--- src/rtl/program_loader_pkg.sv ---
// Shared definitions for the program loader slice.
//   loader_state_t : frame-parser state encoding
//   SYNC_BYTE      : first byte of every load frame
package program_loader_pkg;

    localparam logic [7:0] SYNC_BYTE = 8'hA5;

    typedef enum logic [2:0] {
        IDLE,
        LEN_LO,
        LEN_HI,
        DATA,
        WRITE,
        CHECK,
        DONE,
        ERROR
    } loader_state_t;

endpackage

--- src/rtl/program_loader_if.sv ---
// Byte-stream input and instruction-memory write bus of the program loader.
//   rx_data/rx_valid/rx_ready : incoming byte handshake
//   w_en/w_addr/instruction   : instruction memory write port
//   prog_ready/load_error/busy: load status towards the core
// master = the loader, slave = byte source / memory / core side.
interface program_loader_if #(
    parameter int unsigned DATA_WIDTH = 32
) ();

    logic [7:0]            rx_data;
    logic                  rx_valid;
    logic                  rx_ready;
    logic                  w_en;
    logic [DATA_WIDTH-1:0] w_addr;
    logic [DATA_WIDTH-1:0] instruction;
    logic                  prog_ready;
    logic                  load_error;
    logic                  busy;

    modport master (
        input  rx_data, rx_valid,
        output rx_ready, w_en, w_addr, instruction, prog_ready, load_error, busy
    );

    modport slave (
        output rx_data, rx_valid,
        input  rx_ready, w_en, w_addr, instruction, prog_ready, load_error, busy
    );

endinterface

--- src/rtl/program_loader_word_assembler.sv ---
// Packs payload bytes little-endian into a 32-bit word and keeps the running
// XOR checksum of every payload byte since the last clear.
//   clk, rst   : clock, synchronous active-high reset
//   clear      : restart (new frame payload)
//   load       : accept byte_in at the current byte position
//   byte_in    : payload byte
//   word_next  : current word with byte_in merged at the current position
//   last_byte  : current position is the 4th byte of a word
//   checksum   : XOR of all payload bytes loaded since clear
module word_assembler (
    input  logic        clk,
    input  logic        rst,
    input  logic        clear,
    input  logic        load,
    input  logic [7:0]  byte_in,
    output logic [31:0] word_next,
    output logic        last_byte,
    output logic [7:0]  checksum
);

    logic [31:0] word_q;
    logic [1:0]  byte_idx;

    always_comb begin
        word_next = word_q;
        case (byte_idx)
            2'd0:    word_next[7:0]   = byte_in;
            2'd1:    word_next[15:8]  = byte_in;
            2'd2:    word_next[23:16] = byte_in;
            default: word_next[31:24] = byte_in;
        endcase
    end

    assign last_byte = (byte_idx == 2'd3);

    always_ff @(posedge clk) begin
        if (rst || clear) begin
            word_q   <= '0;
            byte_idx <= '0;
            checksum <= '0;
        end else if (load) begin
            word_q   <= word_next;
            byte_idx <= byte_idx + 2'd1;
            checksum <= checksum ^ byte_in;
        end
    end

endmodule

--- src/rtl/program_loader.sv ---
// Program loader: parses SYNC | LEN_LO | LEN_HI | LEN*4 payload | CHK frames
// from a byte stream and writes little-endian 32-bit words to instruction
// memory; flags a verified image (prog_ready) or a failed frame (load_error).
//   clk, rst : clock, synchronous active-high reset
//   bus      : program_loader_if.master (rx handshake, write port, status)
module program_loader
    import program_loader_pkg::*;
#(
    parameter int unsigned DATA_WIDTH     = 32,
    parameter int unsigned MEM_DEPTH      = 64,
    parameter int unsigned TIMEOUT_CYCLES = 1024
) (
    input logic              clk,
    input logic              rst,
    program_loader_if.master bus
);

    localparam int unsigned CNT_W = $clog2(MEM_DEPTH + 1);
    localparam int unsigned TMO_W = $clog2(TIMEOUT_CYCLES + 1);

    loader_state_t         state, state_next;
    logic [7:0]            len_lo;
    logic [CNT_W-1:0]      word_count;
    logic [CNT_W-1:0]      word_idx;
    logic [TMO_W-1:0]      tmo_cnt;
    logic [DATA_WIDTH-1:0] w_addr_q;
    logic [DATA_WIDTH-1:0] instr_q;

    logic        rx_ready;
    logic        accept;
    logic        tmo_run;
    logic        tmo_hit;
    logic [15:0] len_full;
    logic        len_bad;
    logic        asm_clear;
    logic        asm_load;
    logic        asm_last;
    logic [31:0] asm_word;
    logic [7:0]  asm_chk;

    assign rx_ready = (state != WRITE);
    assign accept   = bus.rx_valid && rx_ready;
    assign tmo_run  = (state == LEN_LO) || (state == LEN_HI) ||
                      (state == DATA)   || (state == CHECK);
    // Timer counts idle cycles since the last accepted byte; the cycle that
    // would make it reach TIMEOUT_CYCLES sends the frame to ERROR.
    assign tmo_hit  = tmo_run && !accept && (tmo_cnt == TMO_W'(TIMEOUT_CYCLES - 1));

    // Full 16-bit length is range-checked before it is narrowed to CNT_W.
    assign len_full = {bus.rx_data, len_lo};
    assign len_bad  = (len_full == 16'd0) || (len_full > 16'(MEM_DEPTH));

    assign asm_clear = (state == LEN_HI) && accept && !len_bad;
    assign asm_load  = (state == DATA) && accept;

    word_assembler u_word_assembler (
        .clk       (clk),
        .rst       (rst),
        .clear     (asm_clear),
        .load      (asm_load),
        .byte_in   (bus.rx_data),
        .word_next (asm_word),
        .last_byte (asm_last),
        .checksum  (asm_chk)
    );

    always_ff @(posedge clk) begin
        if (rst) begin
            state      <= IDLE;
            len_lo     <= '0;
            word_count <= '0;
            word_idx   <= '0;
            tmo_cnt    <= '0;
            w_addr_q   <= '0;
            instr_q    <= '0;
        end else begin
            state <= state_next;
            if ((state == LEN_LO) && accept) begin
                len_lo <= bus.rx_data;
            end
            if (asm_clear) begin
                word_count <= CNT_W'(len_full);
                word_idx   <= '0;
            end
            // Address and data are captured with the 4th byte so they are
            // stable for the whole WRITE cycle and hold afterwards.
            if (asm_load && asm_last) begin
                w_addr_q <= DATA_WIDTH'(word_idx) << 2;
                instr_q  <= asm_word;
            end
            if (state == WRITE) begin
                word_idx <= word_idx + CNT_W'(1);
            end
            if (!tmo_run || accept) begin
                tmo_cnt <= '0;
            end else begin
                tmo_cnt <= tmo_cnt + TMO_W'(1);
            end
        end
    end

    always_comb begin
        state_next = state;
        case (state)
            IDLE: begin
                if (accept && (bus.rx_data == SYNC_BYTE)) state_next = LEN_LO;
            end
            LEN_LO: begin
                if (accept) state_next = LEN_HI;
            end
            LEN_HI: begin
                if (accept) state_next = len_bad ? ERROR : DATA;
            end
            DATA: begin
                if (accept && asm_last) state_next = WRITE;
            end
            WRITE: begin
                state_next = ((word_idx + CNT_W'(1)) == word_count) ? CHECK : DATA;
            end
            CHECK: begin
                if (accept) state_next = (bus.rx_data == asm_chk) ? DONE : ERROR;
            end
            DONE, ERROR: begin
                if (accept && (bus.rx_data == SYNC_BYTE)) state_next = LEN_LO;
            end
            default: state_next = IDLE;
        endcase
        if (tmo_hit) state_next = ERROR;
    end

    assign bus.rx_ready    = rx_ready;
    assign bus.w_en        = (state == WRITE);
    assign bus.w_addr      = w_addr_q;
    assign bus.instruction = instr_q;
    assign bus.prog_ready  = (state == DONE);
    assign bus.load_error  = (state == ERROR);
    assign bus.busy        = (state != IDLE) && (state != DONE) && (state != ERROR);

endmodule
--- src/flat_wrapper.sv ---
// flat-port wrapper written by rule: the top's interface ports become plain ports
module program_loader_flat import program_loader_pkg::*;
#(
    parameter int unsigned DATA_WIDTH     = 32,
    parameter int unsigned MEM_DEPTH      = 64,
    parameter int unsigned TIMEOUT_CYCLES = 1024
)
  (clk, rst, bus_rx_data, bus_rx_valid, bus_rx_ready, bus_w_en, bus_w_addr, bus_instruction, bus_prog_ready, bus_load_error, bus_busy);
  program_loader_if #(.DATA_WIDTH(DATA_WIDTH)) bus_i ();
  input logic clk;
  input logic rst;
  input wire logic [$bits(bus_i.rx_data)-1:0] bus_rx_data;
  input wire logic [$bits(bus_i.rx_valid)-1:0] bus_rx_valid;
  output wire logic [$bits(bus_i.rx_ready)-1:0] bus_rx_ready;
  output wire logic [$bits(bus_i.w_en)-1:0] bus_w_en;
  output wire logic [$bits(bus_i.w_addr)-1:0] bus_w_addr;
  output wire logic [$bits(bus_i.instruction)-1:0] bus_instruction;
  output wire logic [$bits(bus_i.prog_ready)-1:0] bus_prog_ready;
  output wire logic [$bits(bus_i.load_error)-1:0] bus_load_error;
  output wire logic [$bits(bus_i.busy)-1:0] bus_busy;
  assign bus_i.rx_data = bus_rx_data;
  assign bus_i.rx_valid = bus_rx_valid;
  assign bus_rx_ready = bus_i.rx_ready;
  assign bus_w_en = bus_i.w_en;
  assign bus_w_addr = bus_i.w_addr;
  assign bus_instruction = bus_i.instruction;
  assign bus_prog_ready = bus_i.prog_ready;
  assign bus_load_error = bus_i.load_error;
  assign bus_busy = bus_i.busy;
  program_loader #(.DATA_WIDTH(DATA_WIDTH), .MEM_DEPTH(MEM_DEPTH), .TIMEOUT_CYCLES(TIMEOUT_CYCLES)) u_core (.clk(clk), .rst(rst), .bus(bus_i));
endmodule
--- config.mk ---
export PLATFORM = asap7
export DESIGN_NAME = program_loader_flat
export DESIGN_NICKNAME = d
export VERILOG_FILES = /design/src/rtl/program_loader_pkg.sv /design/src/rtl/program_loader_if.sv /design/src/rtl/program_loader_word_assembler.sv /design/src/rtl/program_loader.sv /design/src/flat_wrapper.sv
export SDC_FILE = /design/constraint.sdc
export NUM_CORES = 1
export LEC_CHECK = 0
export BUFFER_PORTS_ARGS = -buffer_cell BUFx4_ASAP7_75t_R
export CAP_MARGIN = 0
export CORE_UTILIZATION = 40
export CORNER = BC
export CTS_CLUSTER_DIAMETER = 5
export DETAILED_ROUTE_END_ITERATION = 16
export PLACE_DENSITY = 0.71
export RECOVER_POWER = 100
export SLEW_MARGIN = 30
export SYNTH_ARGS = -nofsm -noshare
export SYNTH_HDL_FRONTEND = slang
export SYNTH_SLANG_ARGS = --single-unit
--- constraint.sdc ---
# times in ps, capacitances in fF
create_clock -name clk -period 630 [get_ports clk]
set_clock_uncertainty 15 [all_clocks]
set_input_delay 0 -clock clk [delete_from_list [all_inputs] [get_ports clk]]
set_output_delay 0 -clock clk [all_outputs]
set_load 0.5 [all_outputs]
* Word-level counts from Yosys, hierarchy flattened
Cells that the tools add are included.
Operators by class: $lt $le $gt $ge 1, equality and inequality tests 22, add/subtract/negate cells 3, muxes and demuxes 16, bitwise logic cells 1, reductions and logical operators 30
Operator list (count):
- $mux 8 | 4
- $mux 3 | 8
- $pmux 3 s6 | 1
- $gt 16x7->1 const B | 1
- $logic_not 16->1 | 1
- $mux 7 | 2
- $eq 3x3->1 const B | 4
- $logic_and 1x1->1 | 12
- $ne 3x1->1 const B | 4
- $add 11x1->11 const B | 1
- $eq 11x10->1 const B | 1
- $ne 3x3->1 const B | 3
- $eq 8x8->1 | 1
- $eq 8x8->1 const B | 1
- $xor 8x8->8 | 1
- $add 7x1->7 const B | 1
- $eq 7x7->1 | 1
- $eq 3x2->1 const B | 2
- $logic_or 1x1->1 | 6
- $reduce_or 3->1 | 2
- $reduce_and 5->1 | 1
- $eq 2x2->1 const B | 2
- $eq 3x1->1 const B | 1
- $logic_not 1->1 | 3
- 9 further kinds | 9
Word-level totals: output and inout bits 69, input port bits 11, bits in registers 117

* Logic depth before layout (Yosys ltp)
Gate-level depths: netlist of the first run.
depth in word-level cells 8, mapped depth 8

* Hierarchy
Synthesis of the first run repeated with hierarchy kept, for this count alone.
Unflattened totals: cell total of the unflattened synthesis 745, area total of the unflattened synthesis 92.262 µm²
By module, submodules not included:
- program_loader | cells each 447, area each 56.629 µm², sequential area each 21.870 µm², times used 1
- word_assembler | cells each 298, area each 35.634 µm², sequential area each 12.247 µm², times used 1

* Least setup slack after synthesis of the first run
Ideal clock, no wire load.
path kind reg2reg, start point reg u_core.tmo_cnt[0], end point reg u_core.tmo_cnt[10], clock period less this slack 220.4 ps, path slack 409.6 ps, setup time 15.0 ps, path buffers 0, arrival time 190.4 ps, cell stages (with the launch flop) 6, cell sequence DFFHQNx1 OR5x1 OR3x1 OR4x1 XOR2x2 AND2x2
On the way: word-level cells in the longest chain between the ends 1
Ends and longest elaborated chain:
- start, declared | RTL line program_loader.sv:25 | logic [TMO_W-1:0] tmo_cnt;
- start signal, assigned | RTL line program_loader.sv:97 | tmo_cnt <= tmo_cnt + TMO_W'(1);
- $add 11x1->11 | RTL line program_loader.sv:97
Every way passes these cells. A chain may end at the register's enable or synchronous reset.

* Worst setup path in the final report of the first run
start point reg u_core.state[2], end point reg u_core.w_addr_q[6] (netlist: u_core.bus.w_addr[6])
On the way: word-level cells in the longest chain between the ends 4, elaborated cells between the ends (all ways) 5, classes of those cells eq/ne: 2; reduce/logical: 3
Ends and longest elaborated chain:
- start, declared | RTL line program_loader.sv:21 | loader_state_t state, state_next;
- start signal, assigned | RTL line program_loader.sv:77 | state <= state_next;
- $ne 3x3->1 | RTL line program_loader.sv:41 | assign rx_ready = (state != WRITE);
- $logic_and 1x1->1 | RTL line program_loader.sv:42 | assign accept = bus.rx_valid && rx_ready;
- $logic_and 1x1->1 (*) | RTL line program_loader.sv:54 | assign asm_load = (state == DATA) && accept;
- $logic_and 1x1->1 (*) | RTL line program_loader.sv:87 | if (asm_load && asm_last) begin
- end signal, assigned | RTL line program_loader.sv:88 | w_addr_q <= DATA_WIDTH'(word_idx) << 2;
- end, declared | RTL line program_loader.sv:26 | logic [DATA_WIDTH-1:0] w_addr_q;
Every way passes the cells marked *; elsewhere a longest branch is shown, timed or not.

==> impl_metrics.ini, run 1 <==
[run_status]
status = finished clean

[critical_path]
cp_data_required_time_ps = 658
start_kind = flip-flop
endpoint_kind = flip-flop
r2r_cells = 7
worstSetupPathType = reg -> reg
crit_path_max_fanout = 30
worstPathArrival_ps = 425

[cts]
ctsLongestPathBuffers = 2
cts_setup_buffers = 0
htree_levels = 3
cts_sinks = 109
insertion_delay_ps = 52
cts_tree = done
cts-buffers-inserted = 9
clockRootBuffer = BUFx4
clk_pin_slew_worst_paths_ps = 25

[synth]
synthFlopType = DFFHQNx1
ys_types = 36
syn-instance-count = 611
ys_top_cells_by_area = DFFHQNx1 41%, OA211x2 13%, NAND2x1 9.3%
yosysTopAreaCell = DFFHQNx1
syn_area_um2 = 77.38
synthArstFlopShare_pct = 0
yosys_warnings = 1
synth_area_per_cell_um2 = 0.1266
yosys_register_bits = 109
yosysTopAreaCellShare_pct = 41.08
ys_seq_area_share_pct = 41.08

[final_layout]
nFillCells = 939
drive_gt1_share_pct = 37.87
nets = 682
area_growth_pct = 12.34
final_cell_mix = 109 x DFFHQNx1, 89 x INVx1, 83 x NAND2x1, 83 x OA211x2, 63 x BUFx4
layout_commonest_cell = DFFHQNx1
antenna_cells = 0

[global_routing]
grt_max_degree = 72
grt_pass1_vias = 4982
grt_pass1_wl_um = 2338
grt.total_usage_pct = 7.183
gr-total-overflow = 0

[worst_hold_path]
hp-class = in -> reg
holdPathStages = 5

[sta]
setup_viol = 0
slew_viol_final = 0
timing.fmax_mhz = 2520
worst_pin_slew_ps = 161.3
finalCriticalPeriod_ps = 396.8
finalHoldViolCount = 0
timing.hold.ws_ps = 1.822
setup_tns_ps = 0
slew_headroom_pct = 49.59
rsz0062_at_grt = false
layout_worst_path_cycle_share_pct = 62.98

[placed_design]
gp_congestion = 0.5575
dp_hpwl_um = 977.7
portBuffers = 54

[pwr]
ir_worst_vdd_uv = 1898
power_density_mw_per_mm2 = 6949
p_leak_nw = 56.43

[detailed_routing]
drt_first_pass_iters = 4
vias = 5294
wl_m3_um = 705
drtIter0Drc = 168
postRouteAntennaNets = 0
wl_m4_um = 123
top_layer = M5
route.detailed.drc = 0
via_per_inst = 6.805
wl_um = 1456
m2Wirelength_um = 563
wl_per_cell_um = 1.871

[die]
num_io_pins = 80
dieArea_um2 = 253.1
core_area_um2 = 191.1
die_h_um = 15.91
die_x_um = 15.91
core.rowCount = 51
initial_utilization_pct = 40.49

[flow_run]
maxCapViolations = 0
final timing paths:
check,end,slack (ps),start
worst max-delay path,u_core.bus.w_addr[6],233,u_core.state[2]
worst min register to register,u_core.tmo_cnt[4],32,u_core.tmo_cnt[4]
worst max register to register,u_core.bus.w_addr[6],233,u_core.state[2]
worst min-delay path,u_core.tmo_cnt[7],2,bus_rx_valid
final cells by class:
type	instances	area [um2]	share of cell area, %
tie cells	25	1.094	1.258
well taps	102	2.974	3.422
clock buffers	11	1.589	1.828
flip-flops and latches	109	31.78	36.56
repair buffers	97	8.923	10.27
inverters	89	3.893	4.478
multi-input cells	340	35.66	41.03
clock inverters	5	1.006	1.157
critical path, stage by stage, from the launching register on:
cell	delay, ps
DFFHQNx1	64
INVx1	31
OR4x1	41
OR3x1	74
BUFx2	52
BUFx2	51
NAND2x1	19
OA211x2	22
synthesized netlist by cell type, types with 2 or more instances:
cell type and count:
AOI211x1 3, INVx1 86, AND2x2 10, NOR3x1 2, OA211x2 83, OR5x1 3, OR3x1 20, BUFx6f 2
OA21x2 13, XOR2x2 15, OR2x2 13, OAI21x1 2, XNOR2x2 6, INVx2 2, DFFHQNx1 109, AOI21x1 12
AND4x1 6, OA31x2 2, AND3x1 24, AO221x1 2, BUFx3 15, BUFx2 54, NOR2x1 12, OR4x1 8
AND5x1 2, AO32x1 2, AO21x1 13, NAND2x1 82
stage by stage:
step | instances | total power, mW | utilization, % | area, um2 | worst slack [ps]
floorplan | 635 | 0.4236 | - | 78.43 | 409.6
global placement | 719 | 0.4314 | 42.45 | 81.12 | 316.4
detailed placement | 722 | 0.4349 | 42.71 | 81.62 | 311.9
CTS | 776 | 0.6070 | 45.52 | 86.98 | 316.2
global route | 778 | 0.6197 | 45.49 | 86.93 | 219.2
finish | 778 | 0.6041 | 45.49 | 86.93 | 233.2
layer usage:
metal	up-vias	track usage [%]
M6	0	0
M2	2853	16.21
M5	0	3.011
M1	2089	-
M4	67	1.521
M7	-	0
M3	285	14.29
logic make-up (layout without fill, tap and decap cells):
group	count (synthesis)	in the layout	synth area share (%)
buffers and inverters	161	202	12.62
xor gates and xnor gates	21	21	4.353
DFF	109	109	41.08
other	1	25	0.05653
and+or+nand+nor	186	186	21.99
AOI/OAI and AO/OA	133	133	19.90
registers in the layout, summed over array words and instances, names as in the netlist, 7 cells and up:
| signal | count |
|---|---|
| u_core.word_idx | 7 |
| u_core.len_lo | 8 |
| u_core.u_word_assembler.word_q | 24 |
| u_core.u_word_assembler.checksum | 8 |
| u_core.tmo_cnt | 11 |
| u_core.bus.instruction | 32 |
| u_core.word_count | 7 |
| u_core.bus.w_addr | 7 |
where the power goes:
part / switching [mW] / internal (mW)
Clock: 0.102 / 0.0759
Combinational: 0.0620 / 0.0630
Sequential: 0.0207 / 0.281
Total: 0.184 / 0.420
timing repair:
action                                 CTS  global route
gates resized for setup                  0             0
hold buffers                            38             0
endpoints found under the hold margin   69             0
(Power assumes the default switching activity.)
==> run 2: changes to the inputs <==
==> constraint.sdc (replaced) <==
# times in ps, capacitances in fF
create_clock -name clk -period 369 [get_ports clk]
set_clock_uncertainty 15 [all_clocks]
set_input_delay 0 -clock clk [delete_from_list [all_inputs] [get_ports clk]]
set_output_delay 0 -clock clk [all_outputs]
set_load 0.5 [all_outputs]
==> run 2 against run 1 <==
Against the previous run:
- largest power group unchanged
- cell count fell by 0.13%
- first-iteration DRC count rose by 3.6%
- critical path type unchanged
- flip-flop and latch count did not move
- clock power rose by 38%
- combinational power rose by 75%
- maximum frequency rose by 25%
==> impl_metrics.ini, run 2 (synthesis results as in run 1) <==
[run_status]
status = finished clean

[global_routing]
grt_pass1_vias = 4888
grt_max_degree = 56
gr-total-overflow = 0
grt_pass1_wl_um = 2256
grt.total_usage_pct = 6.927

[cts]
cts_tree = done
cts_sinks = 109
ctsLongestPathBuffers = 2
cts-buffers-inserted = 9
cts_setup_buffers = 0
clockRootBuffer = BUFx4
cts_resized = 0
htree_levels = 3
insertion_delay_ps = 51
clk_pin_slew_worst_paths_ps = 24

[critical_path]
worstSetupPathType = reg -> reg
cp_data_required_time_ps = 396
slowest_delay_ps = 76
cp_slowest_cell = OR3x1
path_cells = INVx4, OR4x1, OR3x1, BUFx6f, NAND2x1, OA211x2
critPathLaunch = u_core.state[2]
endpoint_kind = flip-flop
worstPathArrival_ps = 344
crit_path_max_fanout = 32
regToRegStartpoint = u_core.state[2]
r2r_slack_ps = 52
start_kind = flip-flop

[final_layout]
largest_reg_flops = 32
layout_commonest_cell = DFFHQNx1
nFillCells = 948
nets = 681
final_cell_mix = 109 x DFFHQNx1, 88 x INVx1, 83 x NAND2x1, 83 x OA211x2, 63 x BUFx4
area_growth_pct = 10.99
drive_gt1_share_pct = 38.07
antenna_cells = 0

[die]
die_x_um = 15.91
initial_utilization_pct = 40.49
dieArea_um2 = 253.1
core_area_um2 = 191.1
num_io_pins = 80
core.rowCount = 51
die_h_um = 15.91

[sta]
rsz0062_at_grt = false
finalCriticalPeriod_ps = 317.0
worst_pin_slew_ps = 152.9
setup_tns_ps = 0
layout_worst_path_cycle_share_pct = 85.92
timing.fmax_mhz = 3154
slew_viol_final = 0
slew_headroom_pct = 52.22
setup_viol = 0
finalWorstSetupSlack_ps = 51.96
finalHoldViolCount = 0

[detailed_routing]
route.detailed.drc = 0
vias = 5216
drt_first_pass_iters = 4
via_per_inst = 6.713
postRouteAntennaNets = 0
wl_per_cell_um = 1.824
drtIter0Drc = 174
wl_um = 1417

[flow_run]
maxCapViolations = 0

[placed_design]
dp_hpwl_um = 958
place_ws_ps = 87.51
gp_congestion = 0.5469
portBuffers = 54

[pwr]
power_density_mw_per_mm2 = 11330
ir_worst_vdd_uv = 3065
p_leak_nw = 55.77

[worst_hold_path]
worstHoldStart = bus_rx_valid
hp-class = in -> reg
-- run 2: final cells by class --
class                           instances  area (um2)  area share, %
Inverter                               89       3.937          4.584
Sequential cell                       109       31.78          37.01
Tie cell                               25       1.094          1.273
Multi-Input combinational cell        340       35.72          41.60
Clock buffer                           14       1.531          1.783
Timing Repair Buffer                   96       8.661          10.08
Tap cell                              102       2.974          3.463
Clock inverter                          2      0.1750         0.2037
-- run 2: repair_timing --
item / 4_1_cts / 5_1_grt
hold endpoints to repair: 69 / 0
hold buffers: 38 / 0
setup endpoints to repair: 0 / 0
-- run 2: worst max-delay path, delay by kind of cell, from the launching register on --
family / cells / cell delay (ps)
AO/OA/AOI/OAI: 1 / 22
buffers and inverters: 2 / 55
flip-flops: 1 / 69
AND/OR/NAND/NOR: 3 / 129
-- run 2: report_power, final --
part / leakage [nW] / switching (mW) / internal (mW)
combinational: 36.5 / 0.111 / 0.108
sequential: 18.0 / 0.0302 / 0.479
clock: 1.30 / 0.145 / 0.101
-- run 2: worst paths after layout --
path / cells past startpoint / end
max: 6 / u_core.bus.instruction[0]
min: 5 / u_core.tmo_cnt[9]
max reg2reg: 6 / u_core.bus.instruction[0]
min reg2reg: 2 / u_core.tmo_cnt[6]
-- run 2: per-layer routing --
layer  up-vias  track usage (%)  wire length, um
M1        2087                -                -
M2        2807            15.57              548
M3         263            13.76              687
M4          59            1.996              122
M5           0            2.451               59
M6           0                0                0
M7           -                0                0
-- run 2: metrics by stage --
step	hold slack, ps	power [mW]	utilization, %	instance area [um2]	instances
6_report	2.981	0.9732	44.94	85.88	777
5_1_grt	3.092	1.002	44.94	85.88	777
4_1_cts	1.636	0.9810	45.01	86.01	777
3_5_place_dp	8.935	0.7422	42.66	81.53	723
3_3_place_gp	8.994	0.7390	42.66	81.53	723
2_1_floorplan	3.117	0.7231	-	78.43	635
==> run 3: changes to the inputs <==
--- a/config.mk
+++ b/config.mk
@@ -11,6 +11,7 @@
 export CORNER = BC
 export CTS_CLUSTER_DIAMETER = 5
 export DETAILED_ROUTE_END_ITERATION = 16
+export HOLD_SLACK_MARGIN = 5.0
 export PLACE_DENSITY = 0.71
 export RECOVER_POWER = 100
 export SLEW_MARGIN = 30
==> run 3 against run 2 <==
Against the previous run:
- flip-flop and latch count unchanged
- maximum frequency grew 0.41%
- die area did not move
- design area rose by 0.25%
- hold slack better by 4.0 ps
- critical path depth unchanged
- non-clock buffer count is 3 higher
- wire length fell by 0.14%
- setup slack better by 1.3 ps
- global-route usage about the same
- via count about the same
- register-to-register slack hardly changed
- highest routed layer unchanged
==> impl_metrics.ini, run 3 (synthesis results as in run 1) <==
[detailed_routing]
postRouteAntennaNets = 0
drt_first_pass_iters = 4
drtIter0Drc = 174
wl_per_cell_um = 1.814
vias = 5211
wl_um = 1415
via_per_inst = 6.681
route.detailed.drc = 0

[critical_path]
cp_slowest_cell = OR3x1
worstPathArrival_ps = 342
endpoint_kind = flip-flop
r2r-end = u_core.bus.instruction[0]
cp_data_required_time_ps = 396
r2r_slack_ps = 53
critPathBufInv = 2
critPathLaunch = u_core.state[2]
worstSetupPathType = reg -> reg
r2r_cells = 6
path_cells = INVx4, OR4x1, OR3x1, BUFx6f, NAND2x1, OA211x2
regToRegStartpoint = u_core.state[2]
critPathTopFamily = simple AND/OR/NAND/NOR gates
start_kind = flip-flop
crit_path_max_fanout = 32
slowest_delay_ps = 76

[cts]
cts_sinks = 109
cts_resized = 0
ctsLongestPathBuffers = 2
insertion_delay_ps = 51
cts_tree = done
clockRootBuffer = BUFx4
cts-buffers-inserted = 9
htree_levels = 3
clk_pin_slew_worst_paths_ps = 25

[global_routing]
grt_pass1_vias = 4914
grt.total_usage_pct = 6.944
grt_max_degree = 56
gr-total-overflow = 0
grt_pass1_wl_um = 2262

[die]
num_io_pins = 80
die_h_um = 15.91
dieArea_um2 = 253.1
die_x_um = 15.91
core_area_um2 = 191.1
core.rowCount = 51
initial_utilization_pct = 40.49

[sta]
finalHoldViolCount = 0
worst_pin_slew_ps = 152.1
slew_viol_final = 0
layout_worst_path_cycle_share_pct = 85.56
setup_tns_ps = 0
setup_viol = 0
timing.fmax_mhz = 3167
finalCriticalPeriod_ps = 315.7
rsz0062_at_grt = false
slew_headroom_pct = 52.47

[final_layout]
instances_no_fill = 780
antenna_cells = 0
area_growth_pct = 11.27
drive_gt1_share_pct = 38.35
final_cell_mix = 109 x DFFHQNx1, 88 x INVx1, 83 x NAND2x1, 83 x OA211x2, 63 x BUFx4
largest_reg_flops = 32
nets = 684
fin_util_pct = 45.05
layout_commonest_cell = DFFHQNx1

[worst_hold_path]
holdPathStages = 6
worstHoldStart = bus_rx_data[0]
hp-class = in -> reg
min_to = u_core.u_word_assembler.checksum[0]

[placed_design]
dp.cells = 723
gp_congestion = 0.5469
dp_hpwl_um = 958
portBuffers = 54

[pwr]
power.switching_mw = 0.2862
p_leak_nw = 55.93
power_frac_clock_pct = 25.1
p_int_mw = 0.6890
switching_share_pct = 29.35
sequentialPowerShare_pct = 52.2
power_density_mw_per_mm2 = 11330
ir_worst_vdd_uv = 3083
pwr-share-comb_pct = 22.7

[run_status]
status = finished clean

[flow_run]
maxCapViolations = 0
-- run 3: cell count changes in the layout (fill, tap and decap cells not counted), sizes merged --
cell and change:
BUF +3
-- run 3: stage by stage --
stage                     area (um2)  setup slack [ps]  hold WS, ps  total power [mW]
final                          86.09             53.27        6.961            0.9753
after global routing           86.09             46.41        5.057             1.004
after CTS                      86.23             84.29        5.267            0.9829
after detailed placement       81.53             87.51        8.935            0.7422
after global placement         81.53             92.50        8.994            0.7390
after floorplan                78.43             148.6        3.117            0.7231
-- run 3: worst max path at each step --
stage                                         endpoint  slack, ps  cells past startpoint
finish                       u_core.bus.instruction[0]         53                      6
global placement             u_core.bus.instruction[0]         92                      6
floorplan                           u_core.tmo_cnt[10]        149                      5
global route                      u_core.bus.w_addr[7]         46                      6
CTS                 u_core.u_word_assembler.word_q[23]         84                      6
detailed placement           u_core.bus.instruction[4]         88                      6
-- run 3: power groups by stage --
stage / logic (mW) / clock network [mW] / registers, mW
after global routing: 0.232 / 0.261 / 0.512
after floorplan: 0.209 / 0 / 0.514
after global placement: 0.211 / 0 / 0.528
final: 0.221 / 0.245 / 0.509
after CTS: 0.224 / 0.249 / 0.510
after detailed placement: 0.213 / 0 / 0.529
-- run 3: layer usage --
metal  vias to the layer above  GRT usage, %  share of wire, %  wire (um)
M1                        2093             -                 -          -
M2                        2797         15.53                38        540
M3                         262         13.87                49        691
M4                          59         1.996               8.8        124
M5                           0         2.451               4.2         59
M6                           0             0                 0          0
M7                           -             0                 0          0
-- run 3: timing repair --
| item | in CTS | in global routing |
|---|---|---|
| hold endpoints to repair | 71 | 0 |
| setup buffers | 0 | 0 |
| hold buffers | 41 | 0 |
-- run 3: final cells by class --
type | count | area [um2]
fill | 947 | 105.0
clock buffer | 14 | 1.531
multi-input combinational | 340 | 35.72
sequential | 109 | 31.78
timing repair buffer | 99 | 8.879
tap | 102 | 2.974
clock inverter | 2 | 0.1750
inverter | 89 | 3.937
tie | 25 | 1.094
-- run 3: worst register-to-register path, stage delays in order, from the launching register on --
cell	delay, ps
DFFHQNx1	69
INVx4	16
OR4x1	37
OR3x1	77
BUFx6f	44
NAND2x1	27
OA211x2	22
